### config.mk
export PLATFORM = asap7
export DESIGN_NAME = sigmul_iter_flat
export DESIGN_NICKNAME = d
export VERILOG_FILES = /design/src/rtl/sigmul_iter_if.sv /design/src/rtl/sigmul_iter.sv /design/src/flat_wrapper.sv
export SDC_FILE = /design/constraint.sdc
export NUM_CORES = 1
export LEC_CHECK = 0
export BUFFER_PORTS_ARGS = -buffer_cell BUFx2_ASAP7_75t_R
export CORE_MARGIN = 2
export CORE_UTILIZATION = 52
export CORNER = BC
export CTS_CLUSTER_DIAMETER = 10
export CTS_CLUSTER_SIZE = 24
export DETAILED_ROUTE_END_ITERATION = 8
export GPL_TIMING_DRIVEN = 0
export PLACE_DENSITY_LB_ADDON = 0.1
export SYNTH_ARGS = -nofsm -noshare
export SYNTH_HDL_FRONTEND = slang
export SYNTH_SLANG_ARGS = --single-unit
### constraint.sdc
# times in ps, capacitances in fF
create_clock -name clk -period 270 [get_ports clk]
set_clock_uncertainty 5 [all_clocks]
set_input_delay 54 -clock clk [delete_from_list [all_inputs] [get_ports clk]]
set_output_delay 54 -clock clk [all_outputs]
set_load 5 [all_outputs]
### src/rtl/sigmul_iter_if.sv
// Operand/product handshake bundle for the iterative significand multiplier.
// The producer/consumer side uses master; sigmul_iter uses slave.
interface sigmul_iter_if #(
    parameter int NSIG = 10
);
    logic                in_valid;
    logic                in_ready;
    logic [NSIG:0]       a;
    logic [NSIG:0]       b;
    logic                out_valid;
    logic                out_ready;
    logic [2*NSIG+1:0]   p;
    logic                busy;

    modport master (
        output in_valid, a, b, out_ready,
        input  in_ready, out_valid, p, busy
    );

    modport slave (
        input  in_valid, a, b, out_ready,
        output in_ready, out_valid, p, busy
    );
endinterface

### src/rtl/sigmul_iter.sv
// Sequential shift-add significand multiplier: retires BPC multiplier bits per cycle
// and presents the exact (NSIG+1)x(NSIG+1) product behind a valid/ready handshake.
module sigmul_iter #(
    parameter int NSIG = 10,
    parameter int BPC  = 1
) (
    input  logic          clk,
    input  logic          rst,
    sigmul_iter_if.slave  bus
);
    localparam int N    = NSIG + 1;
    localparam int NCYC = (N + BPC - 1) / BPC;
    localparam int NPAD = NCYC * BPC;
    localparam int CW   = $clog2(NCYC + 1);
    localparam int PW   = 2 * N;

    generate
        if (BPC < 1 || BPC > N) begin : g_bad_bpc
            $error("sigmul_iter: BPC must lie in 1..NSIG+1");
        end
    endgenerate

    typedef enum logic [1:0] {IDLE, BUSY, DONE} state_t;

    state_t              state;
    state_t              state_next;
    logic                in_ready;
    logic                out_valid;
    logic                busy;
    logic                accept;
    logic                last;

    logic [N-1:0]        a_q;
    logic [NPAD-1:0]     b_q;
    logic [N-1:0]        hi;
    logic [NPAD-1:0]     lo;
    logic [CW-1:0]       cnt;
    logic [N+BPC-1:0]    sum;

    always_ff @(posedge clk) begin
        if (rst) begin
            state <= IDLE;
        end else begin
            state <= state_next;
        end
    end

    always_comb begin
        state_next = state;
        in_ready   = 1'b0;
        out_valid  = 1'b0;
        busy       = 1'b0;
        last       = (cnt == CW'(NCYC - 1));
        case (state)
            IDLE: begin
                in_ready = 1'b1;
                if (bus.in_valid) begin
                    state_next = BUSY;
                end
            end
            BUSY: begin
                busy = 1'b1;
                if (last) begin
                    state_next = DONE;
                end
            end
            DONE: begin
                out_valid = 1'b1;
                in_ready  = bus.out_ready;
                if (bus.out_ready) begin
                    state_next = bus.in_valid ? BUSY : IDLE;
                end
            end
            default: state_next = IDLE;
        endcase
    end

    assign accept = bus.in_valid & in_ready;

    // One partial product per cycle; hi + a*chunk always fits in N+BPC bits.
    assign sum = {{BPC{1'b0}}, hi}
               + ({{BPC{1'b0}}, a_q} * {{N{1'b0}}, b_q[BPC-1:0]});

    always_ff @(posedge clk) begin
        if (rst) begin
            hi  <= '0;
            lo  <= '0;
            cnt <= '0;
        end else if (accept) begin
            a_q <= bus.a;
            b_q <= NPAD'(bus.b);
            hi  <= '0;
            lo  <= '0;
            cnt <= '0;
        end else if (busy) begin
            hi  <= sum[N+BPC-1:BPC];
            lo  <= (lo >> BPC) | (NPAD'(sum[BPC-1:0]) << (NPAD - BPC));
            b_q <= b_q >> BPC;
            cnt <= cnt + CW'(1);
        end
    end

    // After NCYC shifts {hi, lo} is the full product; padding bits above PW are zero.
    assign bus.p         = PW'({hi, lo});
    assign bus.in_ready  = in_ready;
    assign bus.out_valid = out_valid;
    assign bus.busy      = busy;
endmodule

### src/flat_wrapper.sv
// flat-port wrapper written by rule: the top's interface ports become plain ports
module sigmul_iter_flat 
#(
    parameter int NSIG = 10,
    parameter int BPC  = 1
)
  (clk, rst, bus_in_valid, bus_a, bus_b, bus_out_ready, bus_in_ready, bus_out_valid, bus_p, bus_busy);
  sigmul_iter_if #(.NSIG(NSIG)) bus_i ();
  input  logic clk;
  input  logic rst;
  input wire logic [$bits(bus_i.in_valid)-1:0] bus_in_valid;
  input wire logic [$bits(bus_i.a)-1:0] bus_a;
  input wire logic [$bits(bus_i.b)-1:0] bus_b;
  input wire logic [$bits(bus_i.out_ready)-1:0] bus_out_ready;
  output wire logic [$bits(bus_i.in_ready)-1:0] bus_in_ready;
  output wire logic [$bits(bus_i.out_valid)-1:0] bus_out_valid;
  output wire logic [$bits(bus_i.p)-1:0] bus_p;
  output wire logic [$bits(bus_i.busy)-1:0] bus_busy;
  assign bus_i.in_valid = bus_in_valid;
  assign bus_i.a = bus_a;
  assign bus_i.b = bus_b;
  assign bus_i.out_ready = bus_out_ready;
  assign bus_in_ready = bus_i.in_ready;
  assign bus_out_valid = bus_i.out_valid;
  assign bus_p = bus_i.p;
  assign bus_busy = bus_i.busy;
  sigmul_iter #(.NSIG(NSIG), .BPC(BPC)) u_core (.clk(clk), .rst(rst), .bus(bus_i));
endmodule
==> results of run 1 <==
==> power groups by stage <==
stage | combinational [W] | sequential, W | clock (W)
after floorplan | 0.000230 | 0.000374 | 0
after CTS | 0.000276 | 0.000367 | 0.000151
final | 0.000276 | 0.000367 | 0.000149
after detailed placement | 0.000268 | 0.000378 | 0
after global placement | 0.000267 | 0.000378 | 0
after global routing | 0.000288 | 0.000369 | 0.000160
==> per-layer routing <==
layer  vias up  share of wire  GRT usage  wire length (um)
M2        1609           0.39      0.130               327
M7           -              0          0                 0
M4          39          0.086     0.0224                72
M3         172           0.47      0.123               398
M6           0              0          0                 0
M5           2          0.047     0.0183                39
M1        1272              -          -                 -
==> per-stage QoR <==
stage | setup WS [ps] | instance area [um^2] | total power, W | std cells | utilization
floorplan | 0.0586 | 42.2 | 0.000605 | 333 | -
global placement | -16.1 | 47.7 | 0.000645 | 447 | 0.619
detailed placement | -17.1 | 47.7 | 0.000647 | 447 | 0.619
CTS | 2.31 | 48.8 | 0.000794 | 459 | 0.634
global route | -5.09 | 48.9 | 0.000817 | 459 | 0.636
finish | 2.96 | 48.9 | 0.000792 | 459 | 0.636
==> repair_timing <==
action / 4_1_cts / 5_1_grt
pin swaps: 8 / 2
setup endpoints to repair: 4 / 2
gates resized for setup: 5 / 3
setup buffers: 6 / 0
==> sequential cells by signal, summed over array words and instances, names as in the netlist <==
name          count
u_core.state      2
u_core.a_q       11
u_core.lo        11
u_core.cnt        4
u_core.b_q       11
u_core.hi        11
==> logic make-up after synthesis <==
| kind of cell | after synthesis |
|---|---|
| AO/OA/AOI/OAI | 105 |
| AND/OR/NAND/NOR | 101 |
| buffers and inverters | 61 |
| flip-flops | 50 |
| XOR/XNOR | 13 |
| adder cells (fa/ha/maj) | 3 |
==> critical path, cell delays in order, from the launching register on <==
cell	delay, ps
DFFHQNx1	42
BUFx6f	16
BUFx12f	12
OR2x2	18
FAx1	30
AND4x1	32
AO211x2	22
AOI221x1	17
OAI22x1	19
AND5x1	32
OR3x1	13
==> path summary, 6_finish.rpt <==
kind | start | endpoint | cells past startpoint
setup / recovery | u_core.b_q[0]$_DFFE_PP_ | u_core.hi[9]$_SDFFE_PP0P_ | 10
hold / removal | bus_a[10] | u_core.a_q[10]$_DFFE_PP_ | 2
setup reg to reg | u_core.b_q[0]$_DFFE_PP_ | u_core.hi[9]$_SDFFE_PP0P_ | 10
hold reg to reg | u_core.b_q[9]$_DFFE_PP_ | u_core.b_q[9]$_DFFE_PP_ | 1
==> cell type report <==
type / instances / area (um^2)
clock buffer: 6 / 0.598
fill: 438 / 28.0
buffer: 23 / 2.06
clock inverter: 1 / 0.117
timing repair buffer: 56 / 4.17
sequential: 50 / 14.6
tap: 64 / 1.87
inverter: 37 / 1.63
multi-input combinational: 222 / 23.9
==> layout by cell type (no fill, tap or decap), types with 2 or more instances in the layout <==
master    netlist  routed
AND2x2          8       8
OR3x1          14      13
AO32x1          4       4
AO21x1         30      30
OR2x2           8       8
NOR2x1         24      24
OAI21x1         9       9
NAND2x1        20      20
AOI211x1        2       2
AOI21x1        11      11
OA22x2          2       2
OAI22x1         4       4
DFFHQNx2        0       2
BUFx3           0       6
AND4x1          8       8
BUFx2          22      74
XNOR2x2        12      12
INVx1          37      36
OA211x2        25      25
OA21x2         11      11
AO21x2          2       2
AND5x1          2       2
DFFHQNx1       50      48
BUFx6f          2       2
OR4x1           3       3
MAJx2           2       2
AND3x1         10      10
AO211x2         4       4
OR5x1           2       2
==> flow_summary.toml, run 1 <==
[status]
outcome = "complete, no violations"

[yosys]
synth_ff_type = "DFFHQNx1"
synth_compound_area_frac = 0.287
netlist_instances = 333
yosys.area.top_type = "DFFHQNx1"
synth_simple_gate_area_frac = 0.222
async_flop_share = 0
synth_comb_area_leader = "compound AO/OA/AOI/OAI gates"
yosys_warnings = 1
synth.avg_cell_area_um2 = 0.126
synth_cell_type_count = 32
synth_xor_area_frac = 0.0497
synth_top_cell_area_share = 0.347
syn-num-nets = 360
yosysSeqAreaShare = 0.347
synthMostInstantiatedCell = "DFFHQNx1"
synthAdderAreaFrac = 0.0111
synth_area_um2 = 42.0
ys_top_cells_by_count = "50 x DFFHQNx1, 37 x INVx1, 30 x AO21x1"
synthTopCellsByArea = "DFFHQNx1 35%, OA211x2 6.9%, AO21x1 6.3%, NOR2x1 5.0%, XNOR2x2 4.6%"
synth_seq_cells = 50

[route]
drt-vias-per-instance = 6.74
wl_um = 838
drtIter0Drc = 108
vias = 3094
ant_nets = 0
first_pass_iters = 4
wl_per_cell_um = 1.83
drc = 0

[power_and_ir_drop]
clkPwrFrac = 0.188
cellInternalPower_w = 0.000522
p_per_area_nw_per_um2 = 16200
p_leak_nw = 31.5
seq_power_share = 0.463
peakVddDrop_mv = 4.00
switchingPower_w = 0.000270
pwr-share-comb = 0.349
p_sw_frac = 0.341

[clock_network]
cts_sinks = 50
ctsHoldBuffers = 0
insertion_delay_ps = 43
clk_pin_slew_ps = 36
clockRootBuffer = "BUFx2"
htreeDepth = 2
numCtsBuffers = 5
cts_tree = "done"
clockBufferDepth = 2

[die]
io_pins = 51
initial_utilization = 0.545
rows = 32
coreArea_um2 = 77.0
die_h_um = 13.0
die_w_um = 13.0
dieArea_um2 = 169

[global_routing]
grt_pass1_wl_mm = 1.34
gr-total-overflow = 0
grt_max_degree = 16
grt_pass1_vias = 2907
grtUsageTotal = 0.0604

[placement]
dp_hpwl_um = 651
place_congestion = 0.568
io_buffers = 50

[sta]
holdWs_ps = 15.3
hold_viol = 0
finalCritPeriodShare = 0.989
tightestPinTransition_ps = 53.4
tns_ps = 0
rsz0062_at_grt = "yes"
post-route-min-period_ps = 267
drv_slew = 0
relSlewSlack = 0.833
max_freq_ghz = 3.74
setup_violations = 0

[critical_path]
endpoint_kind = "flip-flop"
cp.required_ps = 300
worst_setup_path_start_kind = "flip-flop"
path_class = "reg2reg"
crit_fanout = 4
r2r_slack_ps = 3
cp.arrival_ps = 297

[finish]
area_growth_pct = 16.6
layout-drive-gt1-share = 0.420
n_antenna_cell = 0
num-nets-final = 422

[job]
cap_violations = 0

[min_path]
holdCritPathClass = "in2reg"
Power figures use the tool's default switching activity.
==> inputs of run 2 (changes only) <==
--- a/config.mk
+++ b/config.mk
@@ -6,14 +6,15 @@
 export NUM_CORES = 1
 export LEC_CHECK = 0
 export BUFFER_PORTS_ARGS = -buffer_cell BUFx2_ASAP7_75t_R
+export CORE_ASPECT_RATIO = 2
 export CORE_MARGIN = 2
 export CORE_UTILIZATION = 52
 export CORNER = BC
 export CTS_CLUSTER_DIAMETER = 10
 export CTS_CLUSTER_SIZE = 24
 export DETAILED_ROUTE_END_ITERATION = 8
-export GPL_TIMING_DRIVEN = 0
 export PLACE_DENSITY_LB_ADDON = 0.1
+export SKIP_LAST_GASP = 1
 export SYNTH_ARGS = -nofsm -noshare
 export SYNTH_HDL_FRONTEND = slang
 export SYNTH_SLANG_ARGS = --single-unit
==> flow_summary.toml, run 2 (same netlist as run 1, synthesis figures left out) <==
[critical_path]
cp.required_ps = 303
endpoint_kind = "flip-flop"
r2r_slack_ps = 10
worstReg2RegEnd = "u_core.hi[9]$_SDFFE_PP0P_"
worst_setup_path_start_kind = "flip-flop"
worstSetupEndpoint = "u_core.hi[9]$_SDFFE_PP0P_"
critPathLaunch = "u_core.b_q[0]$_DFFE_PP_"
crit_fanout = 4
path_class = "reg2reg"
reg2reg_depth = 8
cp.arrival_ps = 293
worstReg2RegStart = "u_core.b_q[0]$_DFFE_PP_"

[route]
drt-vias-per-instance = 6.34
vias = 3025
ant_nets = 0
drtIter0Drc = 97
wl_um = 837
drc = 0
first_pass_iters = 3
wl_per_cell_um = 1.75

[sta]
tightestPinTransition_ps = 71.5
relSlewSlack = 0.776
max_freq_ghz = 3.84
finalCritPeriodShare = 0.964
drv_slew = 0
setup_violations = 0
hold_viol = 0
post-route-min-period_ps = 260
tns_ps = 0

[finish]
fillers = 473
post-route-util = 0.632
layout-drive-gt1-share = 0.397
num-nets-final = 411
area_growth_pct = 17.2
n_antenna_cell = 0
final_area_um2 = 49.2
instances_no_fill = 477
final_common_cell = "BUFx2"
mostFrequentLayoutCells = "50 x BUFx2, 49 x DFFHQNx1, 37 x INVx1, 30 x AO21x1, 25 x OA211x2"

[clock_network]
htreeDepth = 2
clk_pin_slew_ps = 22
clockRootBuffer = "BUFx4"
numCtsBuffers = 5
clockBufferDepth = 2
insertion_delay_ps = 45
cts_tree = "done"
ctsHoldBuffers = 0
cts_sinks = 50

[global_routing]
grt_pass1_vias = 2944
grt_pass1_wl_mm = 1.36
grt_max_degree = 24
grtUsageTotal = 0.0589
gr-total-overflow = 0

[job]
cap_violations = 0

[power_and_ir_drop]
p_sw_frac = 0.327
clkPwrFrac = 0.248
p_leak_nw = 31.2
pwr-share-comb = 0.305
peakVddDrop_mv = 3.78
cellInternalPower_w = 0.000560
p_per_area_nw_per_um2 = 16900
switchingPower_w = 0.000272
seq_power_share = 0.447

[placement]
dp_hpwl_um = 658
place_area_um2 = 47.8
io_buffers = 50
post-place-cells = 467
place_congestion = 0.551

[die]
die_h_um = 16.7
initial_utilization = 0.540
coreArea_um2 = 77.8
die_w_um = 10.4
dieArea_um2 = 173
io_pins = 51
rows = 46

[min_path]
holdCritPathClass = "in2reg"

[status]
outcome = "complete, no violations"
run 2: worst min-delay path by stage:
stage / startpoint / endpoint / slack [ps] / cells after the start
floorplan: u_core.b_q[9]$_DFFE_PP_ / u_core.b_q[9]$_DFFE_PP_ / 29 / 1
global placement: u_core.b_q[4]$_DFFE_PP_ / u_core.b_q[4]$_DFFE_PP_ / 30 / 1
detailed placement: u_core.b_q[8]$_DFFE_PP_ / u_core.b_q[8]$_DFFE_PP_ / 31 / 1
CTS: bus_a[2] / u_core.a_q[2]$_DFFE_PP_ / 14 / 2
global route: bus_a[2] / u_core.a_q[2]$_DFFE_PP_ / 13 / 2
finish: bus_a[2] / u_core.a_q[2]$_DFFE_PP_ / 15 / 2
run 2: power by group through the flow:
| stage | clock (W) | sequential, W | combinational [W] |
|---|---|---|---|
| 2_1_floorplan | 0 | 0.000374 | 0.000230 |
| 3_3_place_gp | 0 | 0.000383 | 0.000252 |
| 3_5_place_dp | 0 | 0.000383 | 0.000253 |
| 4_1_cts | 0.000209 | 0.000372 | 0.000254 |
| 5_1_grt | 0.000218 | 0.000375 | 0.000265 |
| 6_report | 0.000206 | 0.000372 | 0.000254 |
run 2: repair_timing:
action                                  4_1_cts  5_1_grt
resized for setup                             0        2
endpoints found under the setup margin        0        2
setup buffers                                 0        2
run 2: per-stage QoR:
step	hold WS [ps]	power, W	worst slack [ps]
after detailed placement	30.6	0.000636	5.11
after global placement	30.1	0.000634	8.78
final	15.3	0.000832	9.67
after floorplan	29.3	0.000605	0.0586
after global routing	13.3	0.000857	-0.353
after CTS	14.4	0.000835	5.92
run 2: routing by layer:
layer | track usage | wire length, um | vias up
M1 | - | - | 1251
M2 | 0.102 | 280 | 1601
M3 | 0.134 | 453 | 139
M4 | 0.0229 | 62 | 34
M5 | 0.0246 | 40 | 0
M6 | 0 | 0 | 0
M7 | 0 | 0 | -
run 2: cell type report:
class                      count  area, um^2  share of cell area
clock inverter                 1       0.117             0.00237
timing repair buffer          68        5.25               0.107
clock buffer                   7        1.06              0.0216
multi-input combinational    222        23.9               0.485
inverter                      37        1.62              0.0329
tap                           92        2.68              0.0545
sequential                    50        14.6               0.297
run 2: worst max-delay path: stages (launching register included):
cell and delay [ps]:
DFFHQNx1 47, OR3x1 34, FAx1 33, AND4x1 35, AO211x2 20, AOI221x1 17
OAI22x1 17, AND5x1 32, OR3x1 12
==> inputs of run 3 (changes only) <==
--- a/config.mk
+++ b/config.mk
@@ -6,7 +6,6 @@
 export NUM_CORES = 1
 export LEC_CHECK = 0
 export BUFFER_PORTS_ARGS = -buffer_cell BUFx2_ASAP7_75t_R
-export CORE_ASPECT_RATIO = 2
 export CORE_MARGIN = 2
 export CORE_UTILIZATION = 52
 export CORNER = BC
==> flow_summary.toml, run 3 (same netlist as run 1, synthesis figures left out) <==
[sta]
hold_viol = 0
finalCritPeriodShare = 0.950
tns_ps = 0
max_freq_ghz = 3.90
post-route-min-period_ps = 256
relSlewSlack = 0.766
holdWs_ps = 15.5
rsz0062_at_grt = "no"
drv_slew = 0
setup_violations = 0
tightestPinTransition_ps = 74.7

[critical_path]
worstReg2RegStart = "u_core.hi[0]$_SDFFE_PP0P_"
cp.required_ps = 211
worst_setup_path_start_kind = "flip-flop"
path_common_cell = "INVx1"
slowest_delay_ps = 57
worstReg2RegEnd = "u_core.hi[9]$_SDFFE_PP0P_"
path_buf_inv = 3
crit_family = "buffers and inverters"
cpMaxStageDelayCell = "DFFHQNx1"
reg2reg_depth = 8
cp.arrival_ps = 197
endpoint_kind = "output port"
r2r_slack_ps = 18
cp_cell_sequence = "INVx1, NAND2x1, INVx1, BUFx2"
crit_fanout = 11
path_class = "reg2out"

[clock_network]
insertion_delay_ps = 44
cts_setup_buffers = 0
cts_tree = "done"
clk_pin_slew_ps = 37
htreeDepth = 2
post_cts_resized = 0
clockRootBuffer = "BUFx2"
cts_sinks = 50
ctsHoldBuffers = 0
clockBufferDepth = 2
numCtsBuffers = 5

[min_path]
holdCritPathClass = "in2reg"
hold_end = "u_core.a_q[4]$_DFFE_PP_"
min_delay_path_depth = 2
hold_start = "bus_a[4]"

[die]
initial_utilization = 0.545
rows = 32
die_w_um = 13.0
coreArea_um2 = 77.0
die_h_um = 13.0
dieArea_um2 = 169
io_pins = 51

[placement]
post-place-cells = 440
place_congestion = 0.532
dp_hpwl_um = 628
io_buffers = 50

[power_and_ir_drop]
peakVddDrop_mv = 3.68
power_w = 0.000765
p_leak_nw = 30.5
p_per_area_nw_per_um2 = 15900

[finish]
num-nets-final = 410
instances_no_fill = 448
fillers = 449
mostFrequentLayoutCells = "55 x BUFx2, 50 x DFFHQNx1, 37 x INVx1, 30 x AO21x1, 25 x OA211x2"
layout-drive-gt1-share = 0.393
area_growth_pct = 14.2
final_common_cell = "BUFx2"
n_antenna_cell = 0

[route]
first_pass_iters = 2
wl_m4_um = 70
routedLengthm2_um = 313
wl_per_cell_um = 1.79
drc = 0
ant_nets = 0
vias = 3051
drt-vias-per-instance = 6.81
m3_length_um = 386
wl_um = 801
drtIter0Drc = 111

[global_routing]
grt_pass1_vias = 2845
gr-total-overflow = 0
grt_max_degree = 26
grt_pass1_wl_mm = 1.34
grtUsageTotal = 0.0599

[job]
cap_violations = 0

[status]
outcome = "complete, no violations"
run 3: metrics by stage:
stage | setup slack (ps) | instance area [um^2] | utilization
final | 13.5 | 48.0 | 0.623
after global routing | 2.58 | 48.0 | 0.623
after CTS | 12.3 | 48.0 | 0.623
after detailed placement | 17.4 | 47.1 | 0.612
after global placement | 20.6 | 47.1 | 0.612
after floorplan | 0.0586 | 42.2 | -
run 3: area by class of cell:
cell class	count	area, um^2	share of cell area
clock buffer	6	0.481	0.0100
tap	64	1.87	0.0389
timing repair buffer	67	5.13	0.107
clock inverter	2	0.394	0.00821
multi-input combinational	222	23.9	0.498
inverter	37	1.62	0.0337
sequential	50	14.6	0.304
run 3: worst reg2reg max path: stages (launching register included):
cell and delay, ps:
DFFHQNx1 49, OR3x1 29, FAx1 30, AND4x1 36, AO211x2 21, AOI221x1 17
OAI22x1 17, AND5x1 32, OR3x1 12
run 3: worst max path at each step:
| stage | depth (start not counted) | startpoint | end | slack [ps] |
|---|---|---|---|---|
| floorplan | 10 | u_core.b_q[0]$_DFFE_PP_ | u_core.hi[9]$_SDFFE_PP0P_ | 0.06 |
| global placement | 8 | u_core.hi[0]$_SDFFE_PP0P_ | u_core.hi[9]$_SDFFE_PP0P_ | 21 |
| finish | 4 | u_core.state[0]$_SDFFE_PP0P_ | bus_busy | 14 |
| global route | 4 | u_core.state[0]$_SDFFE_PP0P_ | bus_busy | 3 |
| detailed placement | 8 | u_core.hi[0]$_SDFFE_PP0P_ | u_core.hi[9]$_SDFFE_PP0P_ | 17 |
| CTS | 4 | u_core.state[0]$_SDFFE_PP0P_ | bus_busy | 12 |
run 3: metal layers:
metal / track usage / part of all wire / vias to the layer above
M7: 0 / 0 / -
M6: 0 / 0 / 0
M5: 0.0166 / 0.037 / 0
M4: 0.0248 / 0.087 / 34
M3: 0.118 / 0.48 / 144
M2: 0.132 / 0.39 / 1624
M1: - / - / 1249
run 3: power by group:
group / switching, W / internal (W) / leakage (nW)
sequential: 0.0000376 / 0.000334 / 7.90
clock: 0.0000994 / 0.0000408 / 0.447
combinational: 0.000133 / 0.000119 / 22.1
